<file path="src/rtl/uart_pkg.sv">
// Shared constants and types for the UART receiver slice.
package uart_pkg;

    localparam logic [1:0] PAR_NONE = 2'd0;
    localparam logic [1:0] PAR_EVEN = 2'd1;
    localparam logic [1:0] PAR_ODD  = 2'd2;

    typedef enum logic [2:0] {
        ST_IDLE,
        ST_START,
        ST_DATA,
        ST_PARITY,
        ST_STOP
    } rx_state_t;

endpackage

</file>
<file path="src/rtl/uart_rx_fifo_if.sv">
// Receive-side character stream: head-of-FIFO data and flags with valid/ready pop.
interface uart_rx_fifo_if #(
    parameter int DATA_W = 8
);
    logic [DATA_W-1:0] rx_data_o;
    logic              rx_perr_o;
    logic              rx_ferr_o;
    logic              rx_valid_o;
    logic              rx_ready_i;

    modport master (output rx_data_o, rx_perr_o, rx_ferr_o, rx_valid_o, input rx_ready_i);
    modport slave  (input rx_data_o, rx_perr_o, rx_ferr_o, rx_valid_o, output rx_ready_i);
endinterface

</file>
<file path="src/rtl/uart_rx_fifo_sync_fifo.sv">
// Single-clock first-word-fall-through FIFO; read data is zero while empty.
module sync_fifo #(
    parameter int WIDTH = 10,
    parameter int DEPTH = 8
) (
    input  logic                     i_clk,
    input  logic                     i_rst,
    input  logic                     i_push,
    input  logic [WIDTH-1:0]         i_wdata,
    input  logic                     i_pop,
    output logic [WIDTH-1:0]         o_rdata,
    output logic                     o_full,
    output logic                     o_empty,
    output logic [$clog2(DEPTH):0]   o_count
);
    localparam int AW = $clog2(DEPTH);

    logic [WIDTH-1:0] r_mem [DEPTH];
    logic [AW-1:0]    r_wr;
    logic [AW-1:0]    r_rd;
    logic [AW:0]      r_cnt;
    logic             w_push;
    logic             w_pop;

    assign o_full  = (r_cnt == (AW+1)'(DEPTH));
    assign o_empty = (r_cnt == '0);
    assign o_count = r_cnt;
    assign o_rdata = o_empty ? '0 : r_mem[r_rd];

    // A simultaneous pop frees the slot, so a push into a full FIFO is still taken.
    assign w_pop  = i_pop && !o_empty;
    assign w_push = i_push && (!o_full || w_pop);

    always_ff @(posedge i_clk) begin
        if (w_push) r_mem[r_wr] <= i_wdata;
    end

    always_ff @(posedge i_clk) begin
        if (i_rst) begin
            r_wr  <= '0;
            r_rd  <= '0;
            r_cnt <= '0;
        end else begin
            if (w_push) r_wr <= r_wr + 1'b1;
            if (w_pop)  r_rd <= r_rd + 1'b1;
            r_cnt <= r_cnt + {{AW{1'b0}}, w_push} - {{AW{1'b0}}, w_pop};
        end
    end
endmodule

</file>
<file path="src/rtl/uart_rx_fifo.sv">
// UART receiver: synchroniser, mid-bit sampling FSM with runtime divisor and
// parity, feeding a tagged character FIFO with sticky overrun.
module uart_rx_fifo
    import uart_pkg::*;
#(
    parameter int DATA_W     = 8,
    parameter int DIV_W      = 16,
    parameter int FIFO_DEPTH = 8
) (
    input  logic             wb_clk_i,
    input  logic             wb_rst_i,
    input  logic             rx_i,
    input  logic [DIV_W-1:0] cfg_div,
    input  logic [1:0]       cfg_parity,
    input  logic             cfg_en,
    output logic             overrun_o,
    input  logic             clr_overrun_i,
    output logic             busy_o,
    uart_rx_fifo_if.master   bus
);
    localparam int CW = $clog2(FIFO_DEPTH) + 1;

    logic [1:0]        r_sync;
    logic              r_rx_prev;
    rx_state_t         r_state;
    logic [DIV_W-1:0]  r_cnt;
    logic [DATA_W-1:0] r_shift;
    logic [3:0]        r_bit_idx;
    logic              r_perr;
    logic              r_overrun;

    logic              w_rx;
    logic              w_expire;
    logic              w_par_en;
    logic              w_push;
    logic              w_pop;
    logic              w_full;
    logic              w_empty;
    logic [DATA_W+1:0] w_wdata;
    logic [DATA_W+1:0] w_rdata;
    logic [CW-1:0]     w_count;

    assign w_rx     = r_sync[1];
    // <=1 rather than ==1 so a zero count left by an illegal divisor cannot stall.
    assign w_expire = (r_cnt <= DIV_W'(1));
    assign w_par_en = (cfg_parity == PAR_EVEN) || (cfg_parity == PAR_ODD);
    assign w_push   = (r_state == ST_STOP) && w_expire && cfg_en;
    assign w_wdata  = {~w_rx, r_perr, r_shift};
    assign w_pop    = bus.rx_ready_i && !w_empty;
    assign busy_o   = (r_state != ST_IDLE);

    always_ff @(posedge wb_clk_i) begin
        if (wb_rst_i) begin
            r_sync    <= 2'b11;
            r_rx_prev <= 1'b1;
            r_state   <= ST_IDLE;
            r_cnt     <= '0;
            r_shift   <= '0;
            r_bit_idx <= '0;
            r_perr    <= 1'b0;
        end else begin
            r_sync    <= {r_sync[0], rx_i};
            r_rx_prev <= w_rx;
            if (!cfg_en) begin
                r_state <= ST_IDLE;
            end else begin
                case (r_state)
                    // Arming needs a high-to-low edge, so a line held low after a
                    // break stays quiet until it has returned high.
                    ST_IDLE: if (r_rx_prev && !w_rx) begin
                        r_cnt   <= cfg_div >> 1;
                        r_state <= ST_START;
                    end
                    ST_START: if (!w_expire) r_cnt <= r_cnt - 1'b1;
                    else if (w_rx) r_state <= ST_IDLE;
                    else begin
                        r_cnt     <= cfg_div;
                        r_bit_idx <= '0;
                        r_perr    <= 1'b0;
                        r_state   <= ST_DATA;
                    end
                    ST_DATA: if (!w_expire) r_cnt <= r_cnt - 1'b1;
                    else begin
                        r_cnt     <= cfg_div;
                        r_shift   <= {w_rx, r_shift[DATA_W-1:1]};
                        r_bit_idx <= r_bit_idx + 1'b1;
                        if (r_bit_idx == 4'(DATA_W - 1))
                            r_state <= w_par_en ? ST_PARITY : ST_STOP;
                    end
                    ST_PARITY: if (!w_expire) r_cnt <= r_cnt - 1'b1;
                    else begin
                        r_cnt   <= cfg_div;
                        r_perr  <= ((^r_shift) ^ w_rx) != (cfg_parity == PAR_ODD);
                        r_state <= ST_STOP;
                    end
                    ST_STOP: if (!w_expire) r_cnt <= r_cnt - 1'b1;
                    else r_state <= ST_IDLE;
                    default: r_state <= ST_IDLE;
                endcase
            end
        end
    end

    sync_fifo #(
        .WIDTH (DATA_W + 2),
        .DEPTH (FIFO_DEPTH)
    ) u_fifo (
        .i_clk   (wb_clk_i),
        .i_rst   (wb_rst_i),
        .i_push  (w_push),
        .i_wdata (w_wdata),
        .i_pop   (w_pop),
        .o_rdata (w_rdata),
        .o_full  (w_full),
        .o_empty (w_empty),
        .o_count (w_count)
    );

    assign bus.rx_valid_o = (w_count != '0);
    assign {bus.rx_ferr_o, bus.rx_perr_o, bus.rx_data_o} = w_rdata;

    always_ff @(posedge wb_clk_i) begin
        if (wb_rst_i)                         r_overrun <= 1'b0;
        else if (w_push && w_full && !w_pop)  r_overrun <= 1'b1;
        else if (clr_overrun_i)               r_overrun <= 1'b0;
    end

    assign overrun_o = r_overrun;
endmodule

</file>
<file path="src/flat_wrapper.sv">
// flat-port wrapper written by rule: the top's interface ports become plain ports
module uart_rx_fifo_flat import uart_pkg::*;
#(
    parameter int DATA_W     = 8,
    parameter int DIV_W      = 16,
    parameter int FIFO_DEPTH = 8
)
  (wb_clk_i, wb_rst_i, rx_i, cfg_div, cfg_parity, cfg_en, overrun_o, clr_overrun_i, busy_o, bus_rx_data_o, bus_rx_perr_o, bus_rx_ferr_o, bus_rx_valid_o, bus_rx_ready_i);
  uart_rx_fifo_if #(.DATA_W(DATA_W)) bus_i ();
  input  logic wb_clk_i;
  input  logic wb_rst_i;
  input  logic rx_i;
  input  logic [DIV_W-1:0] cfg_div;
  input  logic [1:0] cfg_parity;
  input  logic cfg_en;
  output logic overrun_o;
  input  logic clr_overrun_i;
  output logic busy_o;
  output wire logic [$bits(bus_i.rx_data_o)-1:0] bus_rx_data_o;
  output wire logic [$bits(bus_i.rx_perr_o)-1:0] bus_rx_perr_o;
  output wire logic [$bits(bus_i.rx_ferr_o)-1:0] bus_rx_ferr_o;
  output wire logic [$bits(bus_i.rx_valid_o)-1:0] bus_rx_valid_o;
  input wire logic [$bits(bus_i.rx_ready_i)-1:0] bus_rx_ready_i;
  assign bus_rx_data_o = bus_i.rx_data_o;
  assign bus_rx_perr_o = bus_i.rx_perr_o;
  assign bus_rx_ferr_o = bus_i.rx_ferr_o;
  assign bus_rx_valid_o = bus_i.rx_valid_o;
  assign bus_i.rx_ready_i = bus_rx_ready_i;
  uart_rx_fifo #(.DATA_W(DATA_W), .DIV_W(DIV_W), .FIFO_DEPTH(FIFO_DEPTH)) u_core (.wb_clk_i(wb_clk_i), .wb_rst_i(wb_rst_i), .rx_i(rx_i), .cfg_div(cfg_div), .cfg_parity(cfg_parity), .cfg_en(cfg_en), .overrun_o(overrun_o), .clr_overrun_i(clr_overrun_i), .busy_o(busy_o), .bus(bus_i));
endmodule
</file>
<file path="config.mk">
export PLATFORM = ihp-sg13g2
export DESIGN_NAME = uart_rx_fifo_flat
export DESIGN_NICKNAME = d
export VERILOG_FILES = /design/src/rtl/uart_pkg.sv /design/src/rtl/uart_rx_fifo_if.sv /design/src/rtl/uart_rx_fifo_sync_fifo.sv /design/src/rtl/uart_rx_fifo.sv /design/src/flat_wrapper.sv
export SDC_FILE = /design/constraint.sdc
export NUM_CORES = 1
export LEC_CHECK = 0
export ABC_AREA = 1
export BUFFER_PORTS_ARGS = -buffer_cell sg13g2_buf_2
export CAP_MARGIN = 20
export CORE_MARGIN = 24
export CORE_UTILIZATION = 56
export CTS_BUF_LIST = sg13g2_buf_2 sg13g2_buf_4 sg13g2_buf_8
export DETAILED_ROUTE_END_ITERATION = 6
export GPL_ROUTABILITY_DRIVEN = 0
export GPL_TIMING_DRIVEN = 0
export PLACE_DENSITY = 0.82
export SETUP_SLACK_MARGIN = 0.02
export SLEW_MARGIN = 40
export SYNTH_ARGS = -nofsm -noshare
export SYNTH_HDL_FRONTEND = slang
export SYNTH_SLANG_ARGS = --single-unit
</file>
<file path="constraint.sdc">
create_clock -name wb_clk_i -period 1.5 [get_ports wb_clk_i]
set_clock_uncertainty 0.15 [all_clocks]
set_input_delay 0.075 -clock wb_clk_i [delete_from_list [all_inputs] [get_ports wb_clk_i]]
set_output_delay 0.075 -clock wb_clk_i [all_outputs]
set_load 0.01 [all_outputs]
</file>
# Word-level counts from Yosys, hierarchy flattened
# Memory sizes are Yosys's and may differ from the RTL's. A register that Yosys moved wholly into a read port is not among the register bits.
# Index checks and enable logic that the tools add are counted.
[op_classes]
n_reduce_logical = 30
eq_ne = 18
addsub = 6
n_mux = 30
n_bitwise = 3
order_cmp = 1
[op_table]
columns = ["op", "n"]
rows = [
  ["$mux 16", 5],
  ["$pmux 16 s4", 1],
  ["$mux 3", 9],
  ["$le 16x1->1 const B", 1],
  ["$sub 16x1->16 const B", 1],
  ["$pmux 3 s5", 1],
  ["$reduce_and 5->1", 3],
  ["$mux 4", 3],
  ["$ne 2x1->1 const B", 6],
  ["$mux 10", 1],
  ["$logic_and 1x1->1", 8],
  ["$pmux 4 s2", 1],
  ["$reduce_bool 4->1", 2],
  ["$reduce_xor 8->1", 1],
  ["$mux 1", 7],
  ["$add 3x1->3 const B", 2],
  ["$eq 3x2->1 const B", 2],
  ["$reduce_and 6->1", 1],
  ["$reduce_bool 2->1", 3],
  ["$add 4x1->4", 1],
  ["$add 4x1->4 const B", 1],
  ["$eq 4x3->1 const B", 1],
  ["$eq 4x4->1 const B", 1],
  ["$logic_not 1->1", 4],
  ["other kinds (18)", 22],
]
[totals]
output_inout_bits = 13
memories = 1
mem_bits_rw = 80
inputBits = 24
ff_bits = 46
wordCells = 100
[memory_table]
columns = ["memory", "depth", "word_bits", "rd", "rd_clocked_by_memory_dff", "write_ports", "line", "rtl"]
rows = [
  ["u_core.u_fifo.r_mem", 8, 10, 1, 1, 1, "uart_rx_fifo_sync_fifo.sv:18", "logic [WIDTH-1:0] r_mem [DEPTH];"],
]

# Depth between registers and ports, before layout
# Gate-level depths: netlist of the first run.
[depth]
depth_word = 8
mapped_depth = 14
depth_no_buf = 13

# Hierarchy
# From an unflattened synthesis of the first run, not the netlist that was laid out.
[unflattened]
hier_cells = 875
hier_area_um2 = 12524.4
[modules_own_cells]
columns = ["module", "cells_each", "n_inst", "area_each_um2", "seq_area_each_um2"]
rows = [
  ["sync_fifo", 541, 1, 8227.9, 4556.0],
  ["uart_rx_fifo", 334, 1, 4296.5, 1763.6],
]

# Worst setup path after synthesis of the first run
# Ideal clock, no wire load.
[synth_path]
path_type = "flip-flop to flip-flop"
start = "register u_core.r_cnt[5]"
end = "register u_core.u_fifo.r_cnt[3], in the netlist u_core.u_fifo.o_count[3]"
path_stages_with_launch = 12
t_arrival_ns = 1.178
setup_ns = 0.118
setup_slack_ns = 0.054
t_required_ns = 1.232
period_less_slack_ns = 1.446
path_buffers = 1
path_cell_list = "dfrbpq_1 -> nor2_2 -> nand2_2 -> nor2_2 -> nand3_1 -> buf_4 -> o21ai_1 -> xnor2_1 -> nand3_1 -> nand2_1 -> nand2b_2 -> nor2b_2"
[synth_via]
elab_chain_cells = 6
[synth_rtl]
columns = ["item", "line", "rtl"]
rows = [
  ["start: declaration", "uart_rx_fifo.sv:26", "logic [DIV_W-1:0] r_cnt;"],
  ["start signal: assignment", "uart_rx_fifo.sv:71", "r_cnt <= cfg_div >> 1;"],
  ["start signal: assignment", "uart_rx_fifo.sv:74", "ST_START: if (!w_expire) r_cnt <= r_cnt - 1'b1;"],
  ["start signal: assignment", "uart_rx_fifo.sv:77", "r_cnt <= cfg_div;"],
  ["$le 16x1->1", "uart_rx_fifo.sv:45", "assign w_expire = (r_cnt <= DIV_W'(1));"],
  ["$logic_and 1x1->1 (2 in a row)", "uart_rx_fifo.sv:47", "assign w_push = (r_state == ST_STOP) && w_expire && cfg_en;"],
  ["$logic_and 1x1->1", "uart_rx_fifo_sync_fifo.sv:32", "assign w_push = i_push && (!o_full || w_pop);"],
  ["$add 4x1->4", "uart_rx_fifo_sync_fifo.sv:46", "r_cnt <= r_cnt + {{AW{1'b0}}, w_push} - {{AW{1'b0}}, w_pop};"],
  ["$sub 4x1->4", "uart_rx_fifo_sync_fifo.sv:46", ""],
  ["end signal: assignment", "uart_rx_fifo_sync_fifo.sv:46", ""],
  ["end: declaration", "uart_rx_fifo_sync_fifo.sv:21", "logic [AW:0] r_cnt;"],
]
# No other way between the ends.
# A chain may end at the register's enable or synchronous reset.

# Worst setup path in the final report of the first run
[layout_path]
start = "register u_core.r_cnt[5]"
end = "memory u_core.u_fifo.r_mem[5][8]"
[layout_via]
elab_chain_cells = 6
[layout_rtl]
columns = ["item", "line", "rtl"]
rows = [
  ["$le 16x1->1", "uart_rx_fifo.sv:45", ""],
  ["$logic_and 1x1->1 (2 in a row)", "uart_rx_fifo.sv:47", ""],
  ["$logic_and 1x1->1", "uart_rx_fifo_sync_fifo.sv:32", ""],
  ["$mux 1", "uart_rx_fifo_sync_fifo.sv:35", "if (w_push) r_mem[r_wr] <= i_wdata;"],
  ["$mux 1 (not written as such)", "uart_rx_fifo_sync_fifo.sv:35", ""],
  ["end: declaration", "uart_rx_fifo_sync_fifo.sv:18", ""],
]
# No other way between the ends.

==> results of run 1 <==
-- per-stage QoR --
stage	TNS [ns]	utilization, %
4_1_cts	-8.403	79.25
6_report	-27.01	82.89
2_1_floorplan	0	-
3_5_place_dp	-27.24	65.00
3_3_place_gp	-11.45	63.20
5_1_grt	-39.05	82.89
-- metal layers --
layer   vias up  track usage [%]  routed length, um
Metal5        -                0                144
Metal4       23            1.884               4686
Metal3      669            15.54              13510
Metal2     3541            30.27              17950
Metal1     3339                -                  -
-- worst max-delay path, stage by stage, from the launching register on --
cell and delay [ns]:
dfrbpq_2 0.19, nor2_2 0.08, nand2_2 0.08, nor2_2 0.09, nand3_1 0.09, buf_4 0.10, nor2b_2 0.07, nand2_2 0.09
nor2_2 0.17, nand3_1 0.23, buf_2 0.16, buf_8 0.10, o21ai_1 0.11
-- synthesized netlist by cell type, drive strengths merged --
library cell / n
tiehi: 1
or2: 3
xor2: 2
nand3b: 1
o21ai: 146
nor2: 77
and2: 3
a22oi: 11
nor2b: 13
dfrbpq: 129
a221oi: 5
a21o: 2
nand2: 114
inv: 77
nand3: 10
nand2b: 22
and3: 1
nor3: 13
buf: 47
a21oi: 81
nand4: 3
nor4: 11
mux2: 10
xnor2: 11
-- flip-flops by register name, indices dropped and copies added (netlist names), named ones only --
| name | count |
|---|---|
| u_core.overrun_o | 1 |
| u_core.r_bit_idx | 4 |
| u_core.r_cnt | 16 |
| u_core.r_perr | 1 |
| u_core.r_rx_prev | 1 |
| u_core.r_shift | 8 |
| u_core.r_state | 3 |
| u_core.r_sync | 2 |
| u_core.u_fifo.o_count | 4 |
| u_core.u_fifo.r_mem | 80 |
| u_core.u_fifo.r_rd | 3 |
| u_core.u_fifo.r_wr | 3 |
-- power by group through the flow --
| stage | sequential (mW) | clock [mW] | combinational, mW |
|---|---|---|---|
| after CTS | 5.03 | 3.56 | 1.98 |
| after global routing | 5.06 | 3.80 | 2.45 |
| after detailed placement | 5.06 | 0 | 1.56 |
| after global placement | 5.06 | 0 | 1.45 |
| final | 5.04 | 3.67 | 2.29 |
| after floorplan | 5.03 | 0 | 1.12 |
-- layout make-up --
cell class | instances | area share (%)
plain buffers | 43 | 3.332
clock buffers | 49 | 6.653
clock inverters | 1 | 0.03133
inverters | 77 | 2.580
multi-input cells | 539 | 30.59
flip-flops and latches | 129 | 36.50
tie cells | 129 | 5.389
repair buffers | 186 | 14.92
-- final timing paths --
| path | startpoint | to | slack (ns) | cells past startpoint |
|---|---|---|---|---|
| max | u_core.r_cnt[5]$_SDFFE_PP0P_ | u_core.u_fifo.r_mem[5][8]$_DFFE_PP_ | -0.35 | 12 |
| min | u_core.r_sync[0]$_SDFF_PP1_ | u_core.r_sync[1]$_SDFF_PP1_ | 0.13 | 1 |
| max reg2reg | u_core.r_cnt[5]$_SDFFE_PP0P_ | u_core.u_fifo.r_mem[5][8]$_DFFE_PP_ | -0.35 | 12 |
| min reg2reg | u_core.r_sync[0]$_SDFF_PP1_ | u_core.r_sync[1]$_SDFF_PP1_ | 0.13 | 1 |
-- repair_timing --
item	4_1_cts	5_1_grt
resized for setup	223	80
pin swaps	23	24
endpoints found under the setup margin	126	131
gates cloned	0	0
hold endpoints to repair	26	0
setup buffers	57	22
hold buffers	24	0
-- logic make-up after synthesis --
kind of cell              synth area share, %
DFF                                     52.66
AOI/OAI and AO/OA                       18.97
muxes                                   1.512
buffers and inverters                   6.623
and+or+nand+nor                         18.60
xor gates and xnor gates                1.572
other                                 0.06048
==> results.md, run 1 <==
- Clk buf depth: 3
- Post-Synthesis Cells: 793
- Initial Util: 57.25%
- DP Worst Slack: -0.3706 ns
- Rows: 38
- Max H-tree Level: 5
- Die area: 37790 um2
- Via density: 6.567
- Largest net degree at the start of global routing: 17
- First-pass DRT Iterations: 5
- Maximum VDD drop: 0.009682 V
- Sequential Power Share: 45.9%
- Pleak: 403.6 nW
- RSZ-0062 raised after global routing: yes
- Final hold vios: 0
- Outcome: finished with violations
- WL final: 36280 um
- Routed WL per cell: 31.47 um
- Setup ws final: -0.3479 ns
- Rel. slew slack: 86.23%
- Vias post-DR: 7572
- Clk root buf: buf_8
- Switching Fraction: 24.89%
- Worst-Margin Slew: 0.3453 ns
- ANT nets after route: 0
- Clock Power Share: 33.3%
- Worst-path maximum fanout: 8
- Die height: 194.4 um
- Share of cells above drive strength 1: 27.32%
- CTS Buf Count: 49
- P&R area growth vs syn: 44.77%
- FMAX: 0.5412 GHz
- Detailed Place HPWL: 18900 um
- Pins over their fanout limit: 1
- Worst Path Required: 1.51 ns
- Placed Area: 13620 um2
- Period utilisation layout: 123.2%
- Yosys cell types: 32
- Final setup vio count: 123
- Clock period minus worst slack: 1.848 ns
- Synthesized area per cell: 15.13 um2
- Clock tree from TritonCTS: built
- Post-synth top area share: 52.66%
- Fraction of the yosys area taken by sequential cells: 52.66%
- Non-filler instance count after layout: 1153
- Design Area, Final: 17370 um2
- Syn. warnings: 1
- Synth area leaders: dfrbpq_1, o21ai_1, nand2_1
- Endpoint type of the worst setup path: flip-flop
- Global Route Usage Sum: 11.44%
- Grt ovf: 0
- IO Pins: 37
- Core Footprint: 20960 um2
- Most common cell after layout, fill and taps aside: o21ai_1
- Placed Cells incl. Taps: 1008
- Multi-input logic area: 5314 um2
- Power share of the combinational group: 20.8%
- Fillers: 622
- Diode count: 0
- Hold_ws: 0.1298 ns
- Most frequent cells in the layout: o21ai_1, tiehi, dfrbpq_1, buf_8, buf_1
- Clk sinks: 129
- PnR Total Power: 11.00 mW
- HP Class: reg -> reg
- Switching power: 2.737 mW
- Initial antenna violation count: 0
- DRC: 0
- Startpoint Class: flip-flop
- Seq cells post-synth: 129
- Max-slew violations: 0
- TAP cells: 0
- Pwr dens: 632.9 nW/um2
- Max-cap viol count: 0
- Clock latency on the worst-skew pair: 0.31 ns
- Worst-path clk slew: 0.03 ns
- Number of buffers added on ports: 35
- Crit path kind: reg -> reg
- Failing checks: max-fanout violations, negative setup slack
- First-pass GRT wire length: 48140 um
- Iter 0 DRT Violations: 781
- Register area: 6341 um2
- Post-Synthesis Cell Area: 12000 um2
- Vias in the first global route: 6807
- Internal cell power: 8.259 mW
- Post-synth top area cell: dfrbpq_1
- Critical Path AT: 1.86 ns
- Die W: 194.4 um
- Nets: 1178
(Power assumes the default switching activity.)
==> inputs of run 2 (changes only) <==
CORE_ASPECT_RATIO = 1.1   (was default)
PLACE_DENSITY = 0.81   (was 0.82)
SYNTH_HIERARCHICAL = 1   (was default)
==> run 2 against run 1 <==
The run still ends with max-fanout violations, negative setup slack unresolved. Area after synthesis increased by 4.4%. Flip-flop and latch count unchanged. Design area increased by 5.5%. Clock-buffer cell count increased by 2. Sequential share of layout area decreased by 1.9 points. Combinational power increased by 34%. Wire length increased by 5.0%. Clock power about the same. Critical path depth increased by 1. First-iteration DRC count increased by 33%. Synthesized cell count increased by 10%. Setup slack got worse by 0.10 ns.
==> results.md, run 2 <==
- Worst-path clk slew: 0.03 ns (about the same)
- Fin Setup TNS: -37.09 ns (-10.08 ns)
- Crit path kind: reg -> reg
- Clock latency on the worst-skew pair: 0.31 ns (about the same)
- Rel. slew slack: 85.69% (-0.54 points)
- DP Worst Slack: -0.7778 ns (-0.4072 ns)
- Clk buf depth: 3 (unchanged)
- HP Class: in -> reg
- Sequential Power Share: 42.8% (-3.1 points)
- CTS Buf Count: 49 (unchanged)
- Clk root buf: buf_8
- Register area: 6345 um2 (about the same)
- Internal cell power: 8.560 mW (+3.7%)
- First-pass GRT wire length: 48720 um (+1.2%)
- Number of buffers added on ports: 36 (+2.9%)
- Largest Register: u_core/u_fifo/r_mem
- Largest register FFs: 80 (unchanged)
- Die area: 39040 um2 (+3.3%)
- Max-slew violations: 0 (unchanged)
- Hold_ws: 0.006566 ns (-0.1233 ns)
- Initial antenna violation count: 0 (unchanged)
- Count leader, synth: nand2_1
- Power share of the combinational group: 26.1% (+5.3 points)
- Via density: 6.563 (about the same)
- Final hold vios: 0 (unchanged)
- Rows: 40 (+5.3%)
- Clk sinks: 129 (unchanged)
- DRC: 0 (unchanged)
- Prevailing post-synth register cell: dfrbpq_1
- Synth area leaders: dfrbpq_1, o21ai_1, nand2_1
- FMAX: 0.5132 GHz (-5.2%)
- Endpoint type of the worst setup path: flip-flop
- Clock period minus worst slack: 1.949 ns (+0.1009 ns)
- Most common cell after layout, fill and taps aside: o21ai_1
- IO Pins: 37 (unchanged)
- Pwr dens: 643.0 nW/um2 (+1.6%)
- Clock Power Share: 31.1% (-2.2 points)
- Die height: 204.9 um (+5.4%)
- Placed Area: 14210 um2 (+4.3%)
- Design Area, Final: 18330 um2 (+5.5%)
- Failing checks: max-fanout violations, negative setup slack
- Non-filler instance count after layout: 1252 (+8.6%)
- Fillers: 594 (-4.5%)
- Worst-path maximum fanout: 8 (unchanged)
- PnR Total Power: 11.78 mW (+7.2%)
- Max-cap viol count: 0 (unchanged)
- Vias in the first global route: 7098 (+4.3%)
- Diode count: 0 (unchanged)
- Post-synth top area share: 50.46% (-2.2 points)
- TAP cells: 0 (unchanged)
- Critical Path AT: 1.97 ns (+0.11 ns)
- Max H-tree Level: 5 (unchanged)
- Global Route Usage Sum: 10.88% (-0.56 points)
- Post-Synthesis Cells: 875 (+10%)
- First-pass DRT Iterations: 5 (unchanged)
- Switching Fraction: 27.35% (+2.5 points)
- Top post-synthesis cells by count: nand2_1, o21ai_1, dfrbpq_1, inv_1, a21oi_1
- Synthesized area per cell: 14.31 um2 (-5.4%)
- Placed Cells incl. Taps: 1090 (+8.1%)
- Multi-input logic area: 5719 um2 (+7.6%)
- WL final: 38090 um (+5.0%)
- Final setup vio count: 129 (+4.9%)
- Grt ovf: 0 (unchanged)
- Vias post-DR: 8217 (+8.5%)
- Detailed Place HPWL: 19470 um (+3.0%)
- P&R area growth vs syn: 46.31%
- Most frequent cells in the layout: o21ai_1, tiehi, inv_1, dfrbpq_1, buf_8
- RSZ-0062 raised after global routing: yes
- Nets: 1275 (+8.2%)
- Share of cells above drive strength 1: 30.67% (+3.4 points)
- Yosys cell types: 27 (-16%)
- Seq cells post-synth: 129 (unchanged)
- Outcome: finished with violations
- Initial Util: 58.11% (+0.85 points)
- ANT nets after route: 0 (unchanged)
- Die W: 190.6 um (-2.0%)
- Maximum VDD drop: 0.01087 V (+12%)
- Startpoint Class: flip-flop
- Setup ws final: -0.4487 ns (-0.1009 ns)
- Post-Synthesis Cell Area: 12520 um2 (+4.4%)
- Post-synth top area cell: dfrbpq_1
- Fraction of the yosys area taken by sequential cells: 50.46% (-2.2 points)
- Core Footprint: 21560 um2 (+2.8%)
- Top Registers: u_core/u_fifo/r_mem (80), u_core/r_cnt (16), u_core/r_shift (8)
- Routed WL per cell: 30.42 um (-3.3%)
- Worst-Margin Slew: 0.3588 ns (+0.01343 ns)
- Clock tree from TritonCTS: built
- Period utilisation layout: 129.9% (+6.7 points)
- Post-Route Utilization: 85.02% (+2.1 points)
- Largest net degree at the start of global routing: 17 (unchanged)
- Worst Path Required: 1.52 ns (about the same)
- Switching power: 3.222 mW (+18%)
- Syn. warnings: 5 (+4)
- Pins over their fanout limit: 1 (unchanged)
- Iter 0 DRT Violations: 1035 (+33%)
- Pleak: 408.4 nW (+1.2%)
-- run 2: cell types whose count changed in the layout (fill, tap and decap cells not counted), moves of 16 or more --
cell      change
inv_1        +50
nand2_2      +39
a21oi_2      +28
nand3_1      +18
nand2_1      +17
nand2b_1     -16
-- run 2: layout make-up --
cell class              instances  share of cell area [%]
clock inverters                 1                 0.02970
clock buffers                  51                   6.406
plain buffers                  38                   3.188
inverters                     128                   3.970
repair buffers                203                   15.47
flip-flops and latches        129                   34.62
tie cells                     129                   5.109
multi-input cells             573                   31.21
-- run 2: worst paths after layout --
check	startpoint	end	slack [ns]	cells after the start
worst max-delay path	u_core/r_cnt[15]$_SDFFE_PP0P_	u_core/u_fifo/r_mem[6][8]$_DFFE_PP_	-0.45	13
worst min-delay path	bus_rx_ready_i	u_core/overrun_o$_SDFFE_PP0P_	0.007	5
worst max register to register	u_core/r_cnt[15]$_SDFFE_PP0P_	u_core/u_fifo/r_mem[6][8]$_DFFE_PP_	-0.45	13
worst min register to register	u_core/r_sync[0]$_SDFF_PP1_	u_core/r_sync[1]$_SDFF_PP1_	0.12	1
-- run 2: per-layer routing --
layer | GRT usage (%) | up-vias | share of wire [%] | routed length [um]
Metal1 | - | 3576 | - | -
Metal2 | 28.82 | 3784 | 47 | 17960
Metal3 | 14.80 | 822 | 36 | 13770
Metal4 | 1.687 | 35 | 16 | 6167
Metal5 | 0 | - | 0.51 | 195
-- run 2: power by group through the flow --
stage | Clock [mW] | Sequential, mW | Combinational, mW
after floorplan | 0 | 5.01 | 1.43
after global placement | 0 | 5.04 | 2.06
after detailed placement | 0 | 5.04 | 2.16
after CTS | 3.58 | 5.02 | 2.42
after global routing | 3.82 | 5.07 | 3.29
final | 3.66 | 5.05 | 3.07
-- run 2: kinds of logic (layout without fill, tap and decap cells) --
family	Yosys count	count (layout)	share of synthesized area, %
simple gates	298	298	19.18
buf+inv	171	421	8.736
compound gates	254	254	19.08
other cells	2	129	0.1159
flops	129	129	50.46
xor+xnor	21	21	2.434
-- run 2: repair_timing --
action	CTS	global route
setup buffers	105	52
endpoints found under the setup margin	128	134
pin swaps	62	60
hold endpoints to repair	25	0
hold buffers	20	0
resized for setup	198	147
-- run 2: critical path: stages (launching register included) --
cell      delay [ns]
dfrbpq_1        0.22
nor2_2          0.10
nand3_1         0.11
nor3_2          0.15
nand2_2         0.09
nor3_2          0.15
nand2_2         0.13
inv_2           0.05
nand2_2         0.10
nor3_2          0.19
buf_1           0.13
buf_8           0.08
buf_8           0.08
o21ai_1         0.07
==> inputs of run 3 (changes only) <==
GPL_TIMING_DRIVEN = default   (was 0)
==> run 3 against run 2 <==
The flow still finishes with violations (max-fanout violations, negative setup slack). Non-clock buffer count shrank 3. Largest cell class unchanged. Clock-buffer cell count did not move. Via count up 0.60%. First-iteration DRC count increased by 13%. Critical endpoint is now u_core/u_fifo/r_mem[3][6]$_DFFE_PP_.
==> results.md, run 3 (synthesis results as in run 2) <==
- Outcome: finished with violations
- Failing checks: max-fanout violations, negative setup slack
- Die height: 204.9 um (unchanged)
- Largest net degree at the start of global routing: 17 (unchanged)
- Clk buf depth: 3 (unchanged)
- Clock period minus worst slack: 1.964 ns (+0.01563 ns)
- Via density: 6.618 (+0.84%)
- Initial Util: 58.11% (unchanged)
- Metal2 usage: 29.07% (+0.25 points)
- First-pass GRT wire length: 47810 um (-1.9%)
- RSZ-0062 raised after global routing: yes
- Number of buffers added on ports: 36 (unchanged)
- Largest Register: u_core/u_fifo/r_mem
- Clk root buf: buf_8
- Worst-path maximum fanout: 8 (unchanged)
- DRC: 0 (unchanged)
- Clock tree from TritonCTS: built
- GRT busiest layer: Metal2
- Rows: 40 (unchanged)
- Max H-tree Level: 5 (unchanged)
- Multi-input logic area: 5548 um2 (-3.0%)
- DRT Metal2 WL: 18470 um (+2.8%)
- Placed Area: 14680 um2 (+3.3%)
- Critical Path AT: 1.96 ns (about the same)
- Max-slew violations: 0 (unchanged)
- Endpoint type of the worst setup path: flip-flop
- Startpoint Class: flip-flop
- IO Pins: 37 (unchanged)
- Global Route Usage Sum: 10.59% (-0.29 points)
- Design Area, Final: 18150 um2 (-0.93%)
- Die area: 39040 um2 (unchanged)
- Crit path kind: reg -> reg
- Fillers: 611 (+2.9%)
- Register area: 6332 um2 (-0.20%)
- Final hold vios: 0 (unchanged)
- Core Footprint: 21560 um2 (unchanged)
- Maximum VDD drop: 0.01405 V (+29%)
- Period utilisation layout: 131.0% (+1.0 points)
- Worst-path clk slew: 0.03 ns (about the same)
- Pleak: 417.1 nW (+2.1%)
- First-pass DRT Iterations: 5 (unchanged)
- Largest register FFs: 80 (unchanged)
- Clk sinks: 129 (unchanged)
- ANT nets after route: 0 (unchanged)
- Metal4 Use GR: 1.641% (-0.046 points)
- Pwr dens: 640.7 nW/um2 (-0.35%)
- Vias post-DR: 8266 (+0.60%)
- Rel. slew slack: 86.69% (+0.99 points)
- Detailed Place HPWL: 17560 um (-9.8%)
- Vias in the first global route: 7121 (+0.32%)
- Grt ovf: 0 (unchanged)
- FMAX: 0.5091 GHz (-0.80%)
- WL final: 38920 um (+2.2%)
- Metal3 routed WL: 13390 um (-2.7%)
- Most common cell after layout, fill and taps aside: o21ai_1
- CTS Buf Count: 49 (unchanged)
- Die W: 190.6 um (unchanged)
- Routed WL per cell: 31.16 um (+2.4%)
- Diode count: 0 (unchanged)
- Pins over their fanout limit: 1 (unchanged)
- HP Class: in -> reg
- Hold_ws: 0.1005 ns (+0.09393 ns)
- Worst Path Required: 1.50 ns (-0.02 ns)
- P&R area growth vs syn: 44.95%
- Worst-Margin Slew: 0.3338 ns (-0.02491 ns)
- GRT Metal3 Usage: 13.62% (-1.2 points)
- Initial antenna violation count: 0 (unchanged)
- Most frequent cells in the layout: o21ai_1, tiehi, inv_1, dfrbpq_1, nand2_1
- Detail Route Metal4 WL: 6917 um (+12%)
- Share of cells above drive strength 1: 25.94% (-4.7 points)
- Clock latency on the worst-skew pair: 0.31 ns (about the same)
- Iter 0 DRT Violations: 1171 (+13%)
- TAP cells: 0 (unchanged)
- Top Registers: u_core/u_fifo/r_mem (80), u_core/r_cnt (16), u_core/r_shift (8)
- Max-cap viol count: 0 (unchanged)
- Nets: 1272 (-0.24%)
- Setup ws final: -0.4644 ns (-0.01563 ns)
- Final setup vio count: 124 (-3.9%)
-- run 3: where the power goes --
| group | internal (mW) | switching [mW] | total, mW |
|---|---|---|---|
| Clock | 2.42 | 1.29 | 3.71 |
| Sequential | 4.88 | 0.107 | 4.99 |
| Combinational | 1.14 | 1.80 | 2.94 |
-- run 3: path summary, 6_finish.rpt --
kind                                                            end  slack (ns)  depth (start not counted)                               start
worst max-delay path            u_core/u_fifo/r_mem[3][6]$_DFFE_PP_       -0.46                         13        u_core/r_cnt[8]$_SDFFE_PP0P_
worst min-delay path             u_core/u_fifo/r_rd[0]$_SDFFE_PP0P_        0.10                          6                      bus_rx_ready_i
worst max register to register  u_core/u_fifo/r_mem[3][6]$_DFFE_PP_       -0.46                         13        u_core/r_cnt[8]$_SDFFE_PP0P_
worst min register to register                            flip-flop        0.13                          1  u_core/u_fifo/r_rd[2]$_SDFFE_PP0P_
-- run 3: what timing repair did --
action	in CTS	in global routing
endpoints found under the hold margin	25	0
hold buffers	20	0
pin swaps	35	42
gates resized for setup	121	109
gates cloned	0	0
setup endpoints to repair	109	128
setup buffers	47	45
-- run 3: worst max-delay path: stages (launching register included) --
cell      delay, ns
dfrbpq_2       0.19
nor2_2         0.08
nand3_1        0.18
nor3_2         0.15
nand2_2        0.08
nor3_2         0.12
nand2_2        0.13
nor2_2         0.12
inv_4          0.06
nor2_2         0.11
nand2_2        0.11
buf_8          0.11
buf_16         0.08
o21ai_1        0.15
-- run 3: cell type report --
type	count	area share, %
multi-input combinational	573	30.56
clock buffer	51	6.466
timing repair buffer	238	18.97
sequential	129	34.88
tie	129	5.157
clock inverter	1	0.02998
inverter	128	3.938
-- run 3: stage by stage --
| stage | total power [mW] | utilization [%] | TNS [ns] | std cells | worst slack (ns) |
|---|---|---|---|---|---|
| 3_5_place_dp | 7.355 | 68.12 | -15.81 | 1127 | -0.2541 |
| 2_1_floorplan | 6.442 | - | -10.42 | 1002 | -0.1364 |
| 4_1_cts | 11.08 | 80.17 | -15.33 | 1238 | -0.2058 |
| 5_1_grt | 12.04 | 84.23 | -44.14 | 1249 | -0.5390 |
| 3_3_place_gp | 7.317 | 68.12 | -11.30 | 1127 | -0.1790 |
| 6_report | 11.63 | 84.23 | -31.77 | 1249 | -0.4644 |
-- run 3: routing by layer --
layer / vias up / share of wire, %
Metal2: 3827 / 47
Metal4: 32 / 18
Metal1: 3570 / -
Metal5: - / 0.38
Metal3: 837 / 34
